[src/rtl/uart_pkg.sv]
// Shared types and constants for the UART receiver.
// UART_RX_PARITY_EN adds the PARITY state to the rx state enum.
package uart_pkg;

    localparam int OVERSAMPLE = 16;
    localparam int MID_TICK   = 8;
    localparam int ACC_W      = 40;

    typedef enum logic [2:0] {
        IDLE,
        START,
        DATA,
        STOP
`ifdef UART_RX_PARITY_EN
        , PARITY
`endif
    } rx_state_e;

endpackage

[src/rtl/uart_baud_nco.sv]
// 16x oversample tick generator: phase accumulator adds rate*16 each cycle and
// wraps at CLK_FREQ, giving a fractional-rate tick without a divider.
module uart_baud_nco
    import uart_pkg::*;
#(
    parameter int unsigned CLK_FREQ = 100_000_000
) (
    input  logic        clk,
    input  logic        rst_n,
    input  logic        clear,
    input  logic [31:0] rate,
    output logic        tick
);

    localparam logic [ACC_W-1:0] FREQ = ACC_W'(CLK_FREQ);

    logic [ACC_W-1:0] acc_reg;
    logic [ACC_W-1:0] acc_next;
    logic [ACC_W-1:0] inc;
    logic [ACC_W-1:0] sum;
    logic             tick_reg;
    logic             tick_next;

    assign inc  = ACC_W'(rate) << 4;
    assign sum  = acc_reg + inc;
    assign tick = tick_reg;

    always_comb begin
        acc_next  = acc_reg;
        tick_next = 1'b0;
        if (clear) begin
            acc_next = '0;
        end else if (inc >= FREQ) begin
            // Oversample rate at or above the clock: saturate to a tick every cycle.
            acc_next  = '0;
            tick_next = 1'b1;
        end else if (sum >= FREQ) begin
            acc_next  = sum - FREQ;
            tick_next = 1'b1;
        end else begin
            acc_next = sum;
        end
    end

    always_ff @(posedge clk or negedge rst_n) begin
        if (!rst_n) begin
            acc_reg  <= '0;
            tick_reg <= 1'b0;
        end else begin
            acc_reg  <= acc_next;
            tick_reg <= tick_next;
        end
    end

endmodule

[src/rtl/uart_rx_core.sv]
// UART receiver core: 16x oversampled, LSB first, one stop bit.
// Define UART_RX_PARITY_EN to add an even-parity bit ahead of the stop bit.
module uart_rx_core
    import uart_pkg::*;
#(
    parameter int unsigned CLK_FREQ   = 100_000_000,
    parameter int          DATA_WIDTH = 8
) (
    input  logic                  S_AXI_ACLK,
    input  logic                  S_AXI_ARESETN,
    input  logic [31:0]           BAUD_RATE,
    input  logic                  UART_RX,
    output logic [DATA_WIDTH-1:0] RX_DATA,
    output logic                  RX_DONE,
    output logic                  RX_BUSY,
    output logic                  FRAME_ERR,
    output logic                  PARITY_ERR
);

    localparam int TW = $clog2(OVERSAMPLE);
    localparam int BW = $clog2(DATA_WIDTH + 1);

    rx_state_e             state_reg, state_next;
    logic                  sync1_reg, sync2_reg, prev_reg;
    logic [TW-1:0]         tick_cnt_reg, tick_cnt_next;
    logic [BW-1:0]         bit_cnt_reg, bit_cnt_next;
    logic [DATA_WIDTH-1:0] shift_reg, shift_next;
    logic [DATA_WIDTH-1:0] rx_data_reg, rx_data_next;
    logic [31:0]           baud_reg, baud_next;
    logic                  rx_done_reg, rx_done_next;
    logic                  frame_err_reg, frame_err_next;
    logic                  rx_s, rx_fall, tick, tick_last, tick_mid;
    logic                  nco_clear, stop_end;
`ifdef UART_RX_PARITY_EN
    logic                  par_bad_reg, par_bad_next;
    logic                  parity_err_reg, parity_err_next;
`endif

    assign rx_s      = sync2_reg;
    assign rx_fall   = prev_reg & ~sync2_reg;
    assign tick_last = (tick_cnt_reg == TW'(OVERSAMPLE - 1));
    assign tick_mid  = (tick_cnt_reg == TW'(MID_TICK - 1));

    uart_baud_nco #(
        .CLK_FREQ(CLK_FREQ)
    ) u_nco (
        .clk  (S_AXI_ACLK),
        .rst_n(S_AXI_ARESETN),
        .clear(nco_clear),
        .rate (baud_reg),
        .tick (tick)
    );

    always_comb begin
        state_next     = state_reg;
        tick_cnt_next  = tick_cnt_reg;
        bit_cnt_next   = bit_cnt_reg;
        shift_next     = shift_reg;
        baud_next      = baud_reg;
        rx_data_next   = rx_data_reg;
        rx_done_next   = 1'b0;
        frame_err_next = 1'b0;
        nco_clear      = 1'b0;
        stop_end       = 1'b0;
`ifdef UART_RX_PARITY_EN
        par_bad_next    = par_bad_reg;
        parity_err_next = 1'b0;
`endif
        case (state_reg)
            IDLE: ;
            START: begin
                if (tick) begin
                    if (tick_mid) begin
                        tick_cnt_next = '0;
                        bit_cnt_next  = '0;
                        state_next    = rx_s ? IDLE : DATA;
                    end else begin
                        tick_cnt_next = tick_cnt_reg + TW'(1);
                    end
                end
            end
            DATA: begin
                if (tick) begin
                    if (tick_last) begin
                        shift_next    = {rx_s, shift_reg[DATA_WIDTH-1:1]};
                        tick_cnt_next = '0;
                        bit_cnt_next  = bit_cnt_reg + BW'(1);
                        if (bit_cnt_reg == BW'(DATA_WIDTH - 1)) begin
`ifdef UART_RX_PARITY_EN
                            state_next = PARITY;
`else
                            state_next = STOP;
`endif
                        end
                    end else begin
                        tick_cnt_next = tick_cnt_reg + TW'(1);
                    end
                end
            end
`ifdef UART_RX_PARITY_EN
            PARITY: begin
                if (tick) begin
                    if (tick_last) begin
                        par_bad_next  = ^{shift_reg, rx_s};
                        tick_cnt_next = '0;
                        state_next    = STOP;
                    end else begin
                        tick_cnt_next = tick_cnt_reg + TW'(1);
                    end
                end
            end
`endif
            STOP: begin
                if (tick) begin
                    if (tick_last) begin
                        stop_end      = 1'b1;
                        tick_cnt_next = '0;
                        state_next    = IDLE;
                        if (rx_s) begin
                            rx_data_next = shift_reg;
                            rx_done_next = 1'b1;
`ifdef UART_RX_PARITY_EN
                            parity_err_next = par_bad_reg;
`endif
                        end else begin
                            frame_err_next = 1'b1;
                        end
                    end else begin
                        tick_cnt_next = tick_cnt_reg + TW'(1);
                    end
                end
            end
            default: state_next = IDLE;
        endcase

        // A start edge coinciding with the end of the previous frame is taken directly.
        if (rx_fall && (state_reg == IDLE || stop_end)) begin
            state_next    = START;
            baud_next     = BAUD_RATE;
            nco_clear     = 1'b1;
            tick_cnt_next = '0;
            bit_cnt_next  = '0;
            shift_next    = '0;
`ifdef UART_RX_PARITY_EN
            par_bad_next  = 1'b0;
`endif
        end
    end

    always_ff @(posedge S_AXI_ACLK or negedge S_AXI_ARESETN) begin
        if (!S_AXI_ARESETN) begin
            state_reg     <= IDLE;
            sync1_reg     <= 1'b1;
            sync2_reg     <= 1'b1;
            prev_reg      <= 1'b1;
            tick_cnt_reg  <= '0;
            bit_cnt_reg   <= '0;
            shift_reg     <= '0;
            rx_data_reg   <= '0;
            baud_reg      <= '0;
            rx_done_reg   <= 1'b0;
            frame_err_reg <= 1'b0;
        end else begin
            state_reg     <= state_next;
            sync1_reg     <= UART_RX;
            sync2_reg     <= sync1_reg;
            prev_reg      <= sync2_reg;
            tick_cnt_reg  <= tick_cnt_next;
            bit_cnt_reg   <= bit_cnt_next;
            shift_reg     <= shift_next;
            rx_data_reg   <= rx_data_next;
            baud_reg      <= baud_next;
            rx_done_reg   <= rx_done_next;
            frame_err_reg <= frame_err_next;
        end
    end

`ifdef UART_RX_PARITY_EN
    always_ff @(posedge S_AXI_ACLK or negedge S_AXI_ARESETN) begin
        if (!S_AXI_ARESETN) begin
            par_bad_reg    <= 1'b0;
            parity_err_reg <= 1'b0;
        end else begin
            par_bad_reg    <= par_bad_next;
            parity_err_reg <= parity_err_next;
        end
    end
    assign PARITY_ERR = parity_err_reg;
`else
    assign PARITY_ERR = 1'b0;
`endif

    assign RX_DATA   = rx_data_reg;
    assign RX_DONE   = rx_done_reg;
    assign FRAME_ERR = frame_err_reg;
    assign RX_BUSY   = (state_reg != IDLE);

endmodule

[config.mk]
export PLATFORM = asap7
export DESIGN_NAME = uart_rx_core
export DESIGN_NICKNAME = d
export VERILOG_FILES = /design/src/rtl/uart_pkg.sv /design/src/rtl/uart_baud_nco.sv /design/src/rtl/uart_rx_core.sv
export SDC_FILE = /design/constraint.sdc
export NUM_CORES = 1
export LEC_CHECK = 0
export ABC_AREA = 0
export BUFFER_PORTS_ARGS = -buffer_cell BUFx2_ASAP7_75t_R
export CELL_PAD_IN_SITES_DETAIL_PLACEMENT = 2
export CELL_PAD_IN_SITES_GLOBAL_PLACEMENT = 2
export CORE_MARGIN = 1
export CORE_UTILIZATION = 46
export CORNER = TC
export DETAILED_ROUTE_END_ITERATION = 16
export PLACE_DENSITY_LB_ADDON = 0.12
export SLEW_MARGIN = 5
export SYNTH_ARGS = -nofsm -noshare
export SYNTH_HDL_FRONTEND = slang
export SYNTH_SLANG_ARGS = --single-unit
[constraint.sdc]
# times in ps, capacitances in fF
create_clock -name S_AXI_ACLK -period 1380 [get_ports S_AXI_ACLK]
set_input_delay 0 -clock S_AXI_ACLK [delete_from_list [all_inputs] [get_ports S_AXI_ACLK]]
set_output_delay 0 -clock S_AXI_ACLK [all_outputs]
set_load 5 [all_outputs]
Yosys cells after proc, flatten, opt, wreduce, memory -nomap -nowiden
Index checks and enable logic that the tools add are counted.
{ "classes": {"n_addsub": 4, "order_cmp": 2, "n_eq_ne": 15, "muxes": 44, "n_bitwise": 2, "reduce_logical": 15} }
{ "op_table": {"columns": ["operator", "count"], "rows": [
  ["$mux W40", 3],
  ["$add A40 B36 Y40", 1],
  ["$ge A40 B27 Y1 const B", 1],
  ["$mux W4", 10],
  ["$sub A40 B27 Y40 const B", 1],
  ["$ge A36 B27 Y1 const B", 1],
  ["$mux W8", 4],
  ["$mux W3", 8],
  ["$pmux W4 S2", 2],
  ["$mux W1", 15],
  ["$ne A3 B3 Y1 const B", 4],
  ["$pmux W3 S4", 1],
  ["$ne A3 B2 Y1 const B", 3],
  ["$reduce_bool A3 Y1", 3],
  ["$add A4 B1 Y4 const B", 2],
  ["$eq A4 B3 Y1 const B", 2],
  ["$reduce_and A8 Y1", 1],
  ["$eq A3 B2 Y1 const B", 2],
  ["$reduce_and A3 Y1", 2],
  ["$reduce_bool A2 Y1", 3],
  ["$reduce_and A5 Y1", 1],
  ["$eq A4 B4 Y1 const B", 1],
  ["$reduce_and A4 Y1", 1],
  ["$eq A3 B1 Y1 const B", 1],
  ["9 further kinds", 9]
]} }
{ "word_totals": {"reg_bits": 105, "out_inout_bits": 12} }

Logic depth before layout (Yosys ltp)
Gate-level depths: netlist of run 1.
{ "depth": {"word_depth": 8, "mapped_depth": 15, "ltp_nobuf": 14} }

Modules after synthesis
From an unflattened synthesis of run 1, not the netlist that was laid out.
{ "unflattened": {"hier_cells": 885, "hier_area_um2": 121.291} }
{ "modules_own_cells": {"columns": ["module", "n_inst", "cells_each", "area_per_inst_um2", "seq_area_each_um2"], "rows": [
  ["uart_baud_nco", 1, 588, 76.020, 14.026],
  ["uart_rx_core", 1, 297, 45.271, 23.882]
]} }

Least setup slack after synthesis of run 1
No wires, ideal clock.
{ "synth_path": {"path_kind": "reg2reg", "startpoint": "register baud_reg[0]", "endpoint": "register u_nco.acc_reg[13]", "setup_time_ps": 18.6, "arrival_time_ps": 557.0, "required_ps": 1361.4, "setup_slack_ps": 804.4, "path_stages_with_launch": 16, "path_buffers": 1, "synth_period_minus_slack_ps": 575.6, "path_cell_list": "DFFASRHQNx1 -> NOR2x1 -> FAx1 -> MAJx2 -> OA211x2 -> OR4x1 -> AND3x2 -> XOR2x2 -> OR4x1 -> OA221x2 -> OR2x2 -> OR5x1 -> BUFx6f -> AO22x2 -> XOR2x2 -> AND2x4"} }
{ "synth_between": {"elab_chain_len": 5} }
{ "synth_rtl": {"columns": ["element", "line", "text"], "rows": [
  ["start, declared", "uart_rx_core.sv:29", "logic [31:0] baud_reg, baud_next;"],
  ["start signal, assigned", "uart_rx_core.sv:172", "baud_reg <= baud_next;"],
  ["$add A40 B36 Y40", "uart_baud_nco.sv:25", "assign sum = acc_reg + inc;"],
  ["$sub A40 B27 Y40 or $ge A40 B27 Y1 (tied branches)", "uart_baud_nco.sv:38, uart_baud_nco.sv:37", null],
  ["$mux W40", "uart_baud_nco.sv:37", "end else if (sum >= FREQ) begin"],
  ["$mux W40 *", "uart_baud_nco.sv:33", "end else if (inc >= FREQ) begin"],
  ["$mux W40 *", "uart_baud_nco.sv:31", "if (clear) begin"],
  ["net u_nco.acc_next[13]", "uart_baud_nco.sv:18", "logic [ACC_W-1:0] acc_next;"],
  ["end signal, assigned", "uart_baud_nco.sv:50", "acc_reg <= acc_next;"],
  ["end, declared", "uart_baud_nco.sv:17", "logic [ACC_W-1:0] acc_reg;"]
]} }
The timed path passes the listed nets; every way through them passes the cells marked *.
A chain may end at the register's enable or synchronous reset.

Worst setup path after layout of run 1
{ "layout_path": {"startpoint": "register baud_reg[0]", "endpoint": "register u_nco.acc_reg[8]"} }
Same word-level chain as after synthesis.

==> flow_summary.yaml, run 1 <==
run_status:
  outcome: "completed"
detailed_routing:
  drtAntennaViolNets: 0
  viasPerCell: 7.61
  total_routed_length_um: 3380
  wire_per_inst_um: 2.67
  drt_iter0_drc: 258
  dr_total_vias: 9628
  drt_pass1_iterations: 4
  route.detailed.drc: 0
sta:
  setup_repair_after_global_routing_missed_its_margin: "no"
  worstMarginPinSlew_ps: 237
  timing.final.max_slew_violations: 0
  final.setup.tns_ps: 0
  final.hold.worst_slack_ps: 7.91
  fin_worst_skew_ps: 7.51
  hold_viol: 0
  max_clock_freq_ghz: 1.49
  final_clock_period_utilization_by_the_worst_path: 0.485
  worst_slew_margin_rel: 0.260
  timing.final.ws_setup_ps: 711
  setup_viol: 0
  timing.final.crit_period_ps: 669
cts:
  worst_setup_hold_path_clk_slew_ps: 39
  clk_root_buffer_cell: "BUFx4_ASAP7_75t_R"
  tritoncts.num_buffers: 9
  insertion_delay_ps: 73
  htreeDepth: 3
  cts_tree: "done"
  cts_hold_buffers: 127
  cts-root-to-sink-buffers: 2
  clock_sink_count: 100
  cts.repair.resized: 0
  cts.repair_timing.setup_buffer_count: 0
logic_synthesis:
  post_synth_instance_area_um2: 123
  seq_area_frac_synth: 0.308
  main_synth_ff_type: "DFFASRHQNx1_ASAP7_75t_R"
  async_flop_share: 1.00
  post_synth_top_cells: "100 x DFFASRHQNx1_ASAP7_75t_R, 64 x AO21x1_ASAP7_75t_R, 63 x INVx1_ASAP7_75t_R, 60 x AND2x2_ASAP7_75t_R, 59 x NOR2x1_ASAP7_75t_R"
  post-synth-top-area-cell: "DFFASRHQNx1_ASAP7_75t_R"
  synth_warnings: 1
  postSynthRegisterBits: 100
  synth.top_cells.by_area: "DFFASRHQNx1_ASAP7_75t_R 31%, XOR2x2_ASAP7_75t_R 5.2%, XNOR2x2_ASAP7_75t_R 4.9%, OA21x2_ASAP7_75t_R 4.7%, AO21x1_ASAP7_75t_R 4.5%"
  synthDistinctLibCells: 49
  synth_area_per_cell_um2: 0.136
  post_syn_instances: 904
  synth.top_cell.area_share: 0.308
  post-synth-top-count-cell: "DFFASRHQNx1_ASAP7_75t_R"
placed_design:
  dp_cells: 1121
  pre_cts_slack_ps: 735
  detailedPlacementHpwl_um: 2250
  globalplace.congestion: 0.583
  placed_area_um2: 130
  buffer_ports.inserted: 45
worst_setup_path:
  worst-path-max-fanout: 16
  timing.critical_path.cells: "NOR2x1 > FAx1 > MAJx2 > OA211x2 > OR4x1 > AND3x2 > XOR2x2 > OR4x1 > OA221x2 > OR2x2 > OR5x1 > NAND2x2 > XNOR2x2 > AND2x2"
  timing.critical_path.slowest_cell_delay_ps: 85
  timing.setup.critical_path_class: "flop to flop"
  timing.critical_path.slowest_stage_cell: "OR5x1_ASAP7_75t_R"
  cp.required_ps: 1435
  timing.critical_path.to_type: "flop"
  cp_common_cell: "OR4x1_ASAP7_75t_R"
  startpoint_type: "flop"
  critPathArrivalTime_ps: 725
global_routing:
  wire_length_of_the_first_global_routing_pass_um: 5230
  grt_pass1_vias: 9298
  grt-ovfl-total: 0
  largest_net_degree_at_the_start_of_global_routing: 56
  groute.usage.overall: 0.121
pwr:
  max-vdd-ir-drop_v: 0.00137
  p_total_mw: 0.547
  static-leakage-power_nw: 108
  pwr_dens_nw_per_um2: 3870
  power.clock.fraction: 0.101
  internal_power_mw: 0.293
  power.net_switching_mw: 0.255
  combinational_share_of_power: 0.605
  power_switching_share: 0.465
  reg_power_frac: 0.294
layout:
  fin_area_um2: 142
  largest_register_ffs: 36
  finalNonFillerCells: 1265
  num_antenna_cells: 0
  finalCoreUtilization: 0.536
  layout-area-overhead-vs-synth_pct: 15.0
  design.final.nets: 1176
  final_layout_size_suffix_gt1_frac: 0.430
floorplanning:
  full_die_area_um2: 337
  top_level_ports: 47
  dieHeight_um: 18.4
  chipWidth_um: 18.4
  floorplan.rows: 60
  floorplan.initialDensity: 0.466
  coreArea_um2: 264
hold_path:
  hold_path_class: "primary input to flop"
run:
  maxCapViolations: 0
layout make-up:
| cell class | count | area (um^2) |
|---|---|---|
| Tap cell | 120 | 3.50 |
| Multi-Input combinational cell | 688 | 77.9 |
| Fill cell | 1875 | 123 |
| Clock buffer | 10 | 1.12 |
| Sequential cell | 100 | 37.9 |
| Timing Repair Buffer | 177 | 13.0 |
| Tie cell | 101 | 4.42 |
| Inverter | 63 | 2.76 |
| Clock inverter | 6 | 0.977 |
kinds of logic (layout without fill, tap and decap cells):
kind of cell / after synthesis / count (layout) / share of synthesized area
buffers and inverters: 114 / 256 / 0.0591
AOI/OAI and AO/OA: 250 / 250 / 0.242
DFF: 100 / 100 / 0.308
and+or+nand+nor: 335 / 335 / 0.258
other: 2 / 101 / 0.000710
adders and majority gates: 13 / 13 / 0.0144
xor gates and xnor gates: 90 / 90 / 0.119
placed cells by master (no fill, tap or decap), drive strengths merged, types with 2 or more instances in the layout:
cell	instances
DFFASRHQN	100
OA211	27
AND4	22
XOR2	41
TIEHI	100
OA22	13
OAI21	17
AO22	5
OR5	5
NAND2	53
OR4	24
NOR2	59
OA31	5
OA21	57
OR3	34
NOR3	5
AO31	2
AND2	65
AOI211	14
AND5	7
OR2	27
AO32	3
XNOR2	49
NAND3	8
BUF	187
AO211	6
INV	68
AO21	64
AO221	3
AOI21	24
AND3	26
OAI22	6
MAJ	12
worst paths after layout:
kind                                     from           endpoint  slack (ps)  cells past startpoint
worst max-delay path              baud_reg[0]   u_nco.acc_reg[8]         711                     14
worst min-delay path            BAUD_RATE[31]       baud_reg[31]           8                      6
worst max register to register    baud_reg[0]   u_nco.acc_reg[8]         711                     14
worst min register to register      sync1_reg               rx_s          46                      1
max in group asynchronous       S_AXI_ARESETN           prev_reg        1274                      7
min in group asynchronous       S_AXI_ARESETN  u_nco.acc_reg[35]          12                      7
power groups by stage:
stage	registers, mW	logic, mW	clock network, mW
6_report	0.161	0.331	0.0553
3_5_place_dp	0.163	0.310	0
2_1_floorplan	0.132	0.311	0
4_1_cts	0.160	0.325	0.0552
3_3_place_gp	0.162	0.308	0
5_1_grt	0.165	0.344	0.0579
critical path, delay by kind of cell, from the launching register on:
kind	cells	cell delay, ps
AOI/OAI and AO/OA	2	80
xor gates and xnor gates	2	76
adders and majority gates	2	67
DFF	1	82
and+or+nand+nor	8	337
per-layer routing:
layer	global-route usage	routed length, um
M2	0.258	1220
M4	0.0195	193
M7	0	0
M5	0.0169	46
M6	0	0
M3	0.285	1920
Note: power is estimated with default switching activity, not from simulation.
==> run 2, diff against run 1 <==
Settings changed: CORE_UTILIZATION 46 to 43.
Clock period 1380 ps to 633 ps, I/O delays scaled along.
==> flow_summary.yaml, run 2 (synthesis results as in run 1) <==
run_status:
  outcome: "completed"
floorplanning:
  dieHeight_um: 18.9
  full_die_area_um2: 358
  floorplan.rows: 62
  top_level_ports: 47
  chipWidth_um: 18.9
  coreArea_um2: 282
  floorplan.initialDensity: 0.437
cts:
  insertion_delay_ps: 73
  worst_setup_hold_path_clk_slew_ps: 36
  clk_root_buffer_cell: "BUFx4_ASAP7_75t_R"
  cts_tree: "done"
  tritoncts.num_buffers: 9
  htreeDepth: 3
  cts-root-to-sink-buffers: 2
  clock_sink_count: 100
detailed_routing:
  total_routed_length_um: 3270
  drtAntennaViolNets: 0
  viasPerCell: 7.26
  drt_pass1_iterations: 4
  dr_total_vias: 9421
  drt_iter0_drc: 154
  m4_length_um: 143
  m2Wirelength_um: 1270
  m3WireLength_um: 1810
  route.detailed.drc: 0
  wire_per_inst_um: 2.52
sta:
  max_clock_freq_ghz: 1.62
  setup_viol: 0
  final.hold.worst_slack_ps: 8.54
  worstMarginPinSlew_ps: 212
  setup_repair_after_global_routing_missed_its_margin: "no"
  worst_slew_margin_rel: 0.337
  final.setup.tns_ps: 0
  timing.final.max_slew_violations: 0
  timing.final.crit_period_ps: 616
  final_clock_period_utilization_by_the_worst_path: 0.973
  hold_viol: 0
  fin_worst_skew_ps: 6.77
placed_design:
  globalplace.congestion: 0.566
  detailedPlacementHpwl_um: 2270
  buffer_ports.inserted: 45
global_routing:
  groute.usage.overall: 0.112
  largest_net_degree_at_the_start_of_global_routing: 63
  grt-ovfl-total: 0
  wire_length_of_the_first_global_routing_pass_um: 5110
  grt_pass1_vias: 9361
worst_setup_path:
  critPathArrivalTime_ps: 671
  timing.critical_path.to_type: "flop"
  timing.setup.critical_path_class: "flop to flop"
  worst-path-max-fanout: 6
  cp.required_ps: 688
  startpoint_type: "flop"
pwr:
  p_total_mw: 1.20
  static-leakage-power_nw: 113
  max-vdd-ir-drop_v: 0.00223
  pwr_dens_nw_per_um2: 8350
layout:
  layout-area-overhead-vs-synth_pct: 17.2
  final_layout_size_suffix_gt1_frac: 0.444
  most-common-layout-cells: "170 x BUFx2_ASAP7_75t_R, 100 x DFFASRHQNx1_ASAP7_75t_R, 100 x TIEHIx1_ASAP7_75t_R, 64 x AO21x1_ASAP7_75t_R, 63 x INVx1_ASAP7_75t_R"
  num_antenna_cells: 0
  design.final.nets: 1204
  final_common_cell: "BUFx2_ASAP7_75t_R"
  largest_register_ffs: 36
run:
  maxCapViolations: 0
hold_path:
  hold_path_class: "primary input to flop"
-- run 2: power by group --
group,switching [mW],internal [mW]
clock,0.0785,0.0340
sequential,0.0839,0.235
combinational,0.392,0.381
-- run 2: layout make-up --
class / instances / area (um^2)
clock buffers: 9 / 0.919
clock inverters: 7 / 1.18
fillers: 1973 / 138
inverters: 63 / 2.76
multi-input cells: 688 / 77.9
flip-flops and latches: 100 / 37.9
well taps: 124 / 3.62
tie cells: 101 / 4.42
repair buffers: 205 / 15.6
-- run 2: worst paths after layout --
check / start / end / slack [ps] / cells past startpoint
setup / recovery: baud_reg[1] / u_nco.acc_reg[13] / 17 / 15
hold / removal: BAUD_RATE[5] / baud_reg[5] / 9 / 6
setup reg to reg: baud_reg[1] / u_nco.acc_reg[13] / 17 / 15
hold reg to reg: sync1_reg / rx_s / 47 / 1
max in group asynchronous: S_AXI_ARESETN / rx_s / 532 / 5
min in group asynchronous: S_AXI_ARESETN / tick_cnt_reg[2] / 15 / 5
-- run 2: per-layer routing --
| metal | GRT usage | part of all wire |
|---|---|---|
| M5 | 0.0179 | 0.012 |
| M4 | 0.0160 | 0.044 |
| M7 | 0 | 0 |
| M6 | 0 | 0 |
| M2 | 0.242 | 0.39 |
| M3 | 0.260 | 0.55 |
-- run 2: repair_timing --
item / CTS / global route
setup buffers: 5 / 1
setup endpoints to repair: 1 / 9
endpoints found under the hold margin: 71 / 0
hold buffers: 126 / 0
pin swaps: 1 / 1
resized for setup: 0 / 1
-- run 2: critical path: stages, from the launching register on --
cell and delay [ps]:
DFFASRHQNx1_ASAP7_75t_R 73, INVx1_ASAP7_75t_R 26, FAx1_ASAP7_75t_R 29, MAJx2_ASAP7_75t_R 37
OA211x2_ASAP7_75t_R 36, OR4x1_ASAP7_75t_R 46, AND3x2_ASAP7_75t_R 26, XOR2x2_ASAP7_75t_R 35
OR4x1_ASAP7_75t_R 39, OA221x2_ASAP7_75t_R 44, OR2x2_ASAP7_75t_R 32, OR5x2_ASAP7_75t_R 65
BUFx6f_ASAP7_75t_R 26, AO22x2_ASAP7_75t_R 28, XOR2x2_ASAP7_75t_R 34, AND2x4_ASAP7_75t_R 18
-- run 2: through the flow --
stage / utilization / area (um^2) / std cells / setup WS (ps)
6_report: 0.512 / 144 / 1297 / 17.1
5_1_grt: 0.512 / 144 / 1297 / 5.47
4_1_cts: 0.511 / 144 / 1296 / 10.9
3_5_place_dp: 0.469 / 132 / 1149 / 9.49
2_1_floorplan: - / 128 / 1003 / 57.4
3_3_place_gp: 0.469 / 132 / 1149 / 20.2
==> run 3, diff against run 2 <==
Settings changed: CTS_BUF_LIST set to BUFx4_ASAP7_75t_R BUFx8_ASAP7_75t_R, PLACE_DENSITY set to 0.9, PLACE_DENSITY_LB_ADDON 0.12 to unset.
==> flow_summary.yaml, run 3 (synthesis results as in run 1) <==
run_status:
  outcome: "completed"
cts:
  cts-root-to-sink-buffers: 2
  htreeDepth: 3
  worst_setup_hold_path_clk_slew_ps: 44
  tritoncts.num_buffers: 9
  clock_sink_count: 100
  cts_tree: "done"
  insertion_delay_ps: 76
  clk_root_buffer_cell: "BUFx4_ASAP7_75t_R"
floorplanning:
  coreArea_um2: 282
  full_die_area_um2: 358
  floorplan.rows: 62
  top_level_ports: 47
  chipWidth_um: 18.9
  dieHeight_um: 18.9
  floorplan.initialDensity: 0.437
pwr:
  pwr_dens_nw_per_um2: 8660
  p_total_mw: 1.26
  max-vdd-ir-drop_v: 0.00194
  static-leakage-power_nw: 114
worst_setup_path:
  timing.critical_path.to_type: "flop"
  timing.critical_path.slowest_cell_delay_ps: 77
  timing.setup.critical_path_class: "flop to flop"
  crit_family: "simple AND/OR/NAND/NOR gates"
  worst-path-max-fanout: 6
  cp.required_ps: 689
  timing.critical_path.cells: "NOR2x1 > FAx1 > MAJx2 > OA211x2 > OR4x1 > AND3x2 > XOR2x2 > OR4x1 > OA221x2 > OR2x2 > OR5x2 > BUFx6f > AO22x2 > XOR2x2 > AND2x4"
  critical_path_buf_inv_count: 1
  timing.critical_path.slowest_stage_cell: "DFFASRHQNx1_ASAP7_75t_R"
  startpoint_type: "flop"
  critPathArrivalTime_ps: 684
sta:
  max_clock_freq_ghz: 1.59
  setup_viol: 0
  timing.final.max_slew_violations: 0
  fin_worst_skew_ps: 9.81
  final_clock_period_utilization_by_the_worst_path: 0.991
  final.hold.worst_slack_ps: 3.59
  worst_slew_margin_rel: 0.233
  hold_viol: 0
  timing.final.crit_period_ps: 627
  worstMarginPinSlew_ps: 246
detailed_routing:
  total_routed_length_um: 4040
  wire_per_inst_um: 3.11
  drtAntennaViolNets: 0
  drt_pass1_iterations: 4
  viasPerCell: 7.93
  route.detailed.drc: 0
  dr_total_vias: 10300
  drt_iter0_drc: 270
layout:
  area_taken_by_multi_input_logic_gates_um2: 77.9
  largest_register_ffs: 36
  final_layout_size_suffix_gt1_frac: 0.446
  final_common_cell: "BUFx2_ASAP7_75t_R"
  layout.filler_cells: 1883
  design.final.nets: 1206
  most-common-layout-cells: "170 x BUFx2_ASAP7_75t_R, 100 x DFFASRHQNx1_ASAP7_75t_R, 100 x TIEHIx1_ASAP7_75t_R, 64 x AO21x1_ASAP7_75t_R, 62 x INVx1_ASAP7_75t_R"
  finalCoreUtilization: 0.515
  layout-area-overhead-vs-synth_pct: 18.0
  fin_area_um2: 145
  regArea_um2: 37.9
  num_antenna_cells: 0
placed_design:
  placed_area_um2: 132
  detailedPlacementHpwl_um: 2330
  buffer_ports.inserted: 45
  globalplace.congestion: 0.571
global_routing:
  groute.usage.overall: 0.133
  grt-ovfl-total: 0
  largest_net_degree_at_the_start_of_global_routing: 55
  grt_pass1_vias: 9926
  wire_length_of_the_first_global_routing_pass_um: 5960
run:
  maxCapViolations: 0
hold_path:
  hold_path_class: "primary input to flop"
-- run 3: cell count changes in the layout (fill, tap and decap cells not counted), sizes merged --
cell     change
INV          -3
BUF          +2
CKINVDC      +3
-- run 3: final cells by class --
cell class / count / share of cell area
tie cells: 101 / 0.0304
clock buffers: 9 / 0.00632
clock inverters: 7 / 0.0136
repair buffers: 207 / 0.109
multi-input cells: 688 / 0.536
inverters: 63 / 0.0191
flip-flops and latches: 100 / 0.261
well taps: 124 / 0.0249
-- run 3: where the power goes --
group,internal [mW],switching (mW)
combinational,0.384,0.423
clock,0.0380,0.0919
sequential,0.235,0.0866
total,0.657,0.602
-- run 3: metrics by stage --
step	std cells	setup TNS (ps)	worst slack [ps]
after floorplan	1003	0	57.4
after global placement	1149	0	4.73
after detailed placement	1149	-24.1	-5.17
after CTS	1294	0	1.73
after global routing	1299	-5.02	-1.89
final	1299	0	5.90
-- run 3: path summary, 6_finish.rpt --
path	slack (ps)	start	cells after the start	to
min in group asynchronous	9	S_AXI_ARESETN	5	baud_reg[1]
max in group asynchronous	505	S_AXI_ARESETN	5	rx_s
min reg2reg	47	sync1_reg	1	rx_s
max reg2reg	6	u_nco.acc_reg[4]	15	u_nco.acc_reg[13]
max	6	u_nco.acc_reg[4]	15	u_nco.acc_reg[13]
min	4	UART_RX	6	sync1_reg
-- run 3: what timing repair did --
| item | in CTS | in global routing |
|---|---|---|
| resized for setup | 0 | 2 |
| hold buffers | 126 | 0 |
| pin swaps | 1 | 8 |
| endpoints found under the setup margin | 9 | 20 |
| hold endpoints to repair | 79 | 0 |
| setup buffers | 3 | 5 |
-- run 3: per-layer routing --
metal  vias to the layer above  track usage  routed length, um
M6                           0            0                  0
M5                           0       0.0311                111
M4                          98       0.0222                265
M2                        6017        0.261               1340
M7                           -            0                  0
M3                         617        0.323               2320
M1                        3571            -                  -
-- run 3: worst register-to-register path: stages, from the launching register on --
cell,delay [ps]
DFFASRHQNx1_ASAP7_75t_R,77
NOR2x1_ASAP7_75t_R,25
FAx1_ASAP7_75t_R,27
MAJx2_ASAP7_75t_R,36
OA211x2_ASAP7_75t_R,39
OR4x1_ASAP7_75t_R,47
AND3x2_ASAP7_75t_R,29
XOR2x2_ASAP7_75t_R,36
OR4x1_ASAP7_75t_R,41
OA221x2_ASAP7_75t_R,44
OR2x2_ASAP7_75t_R,33
OR5x2_ASAP7_75t_R,68
BUFx6f_ASAP7_75t_R,27
AO22x2_ASAP7_75t_R,28
XOR2x2_ASAP7_75t_R,34
AND2x4_ASAP7_75t_R,18
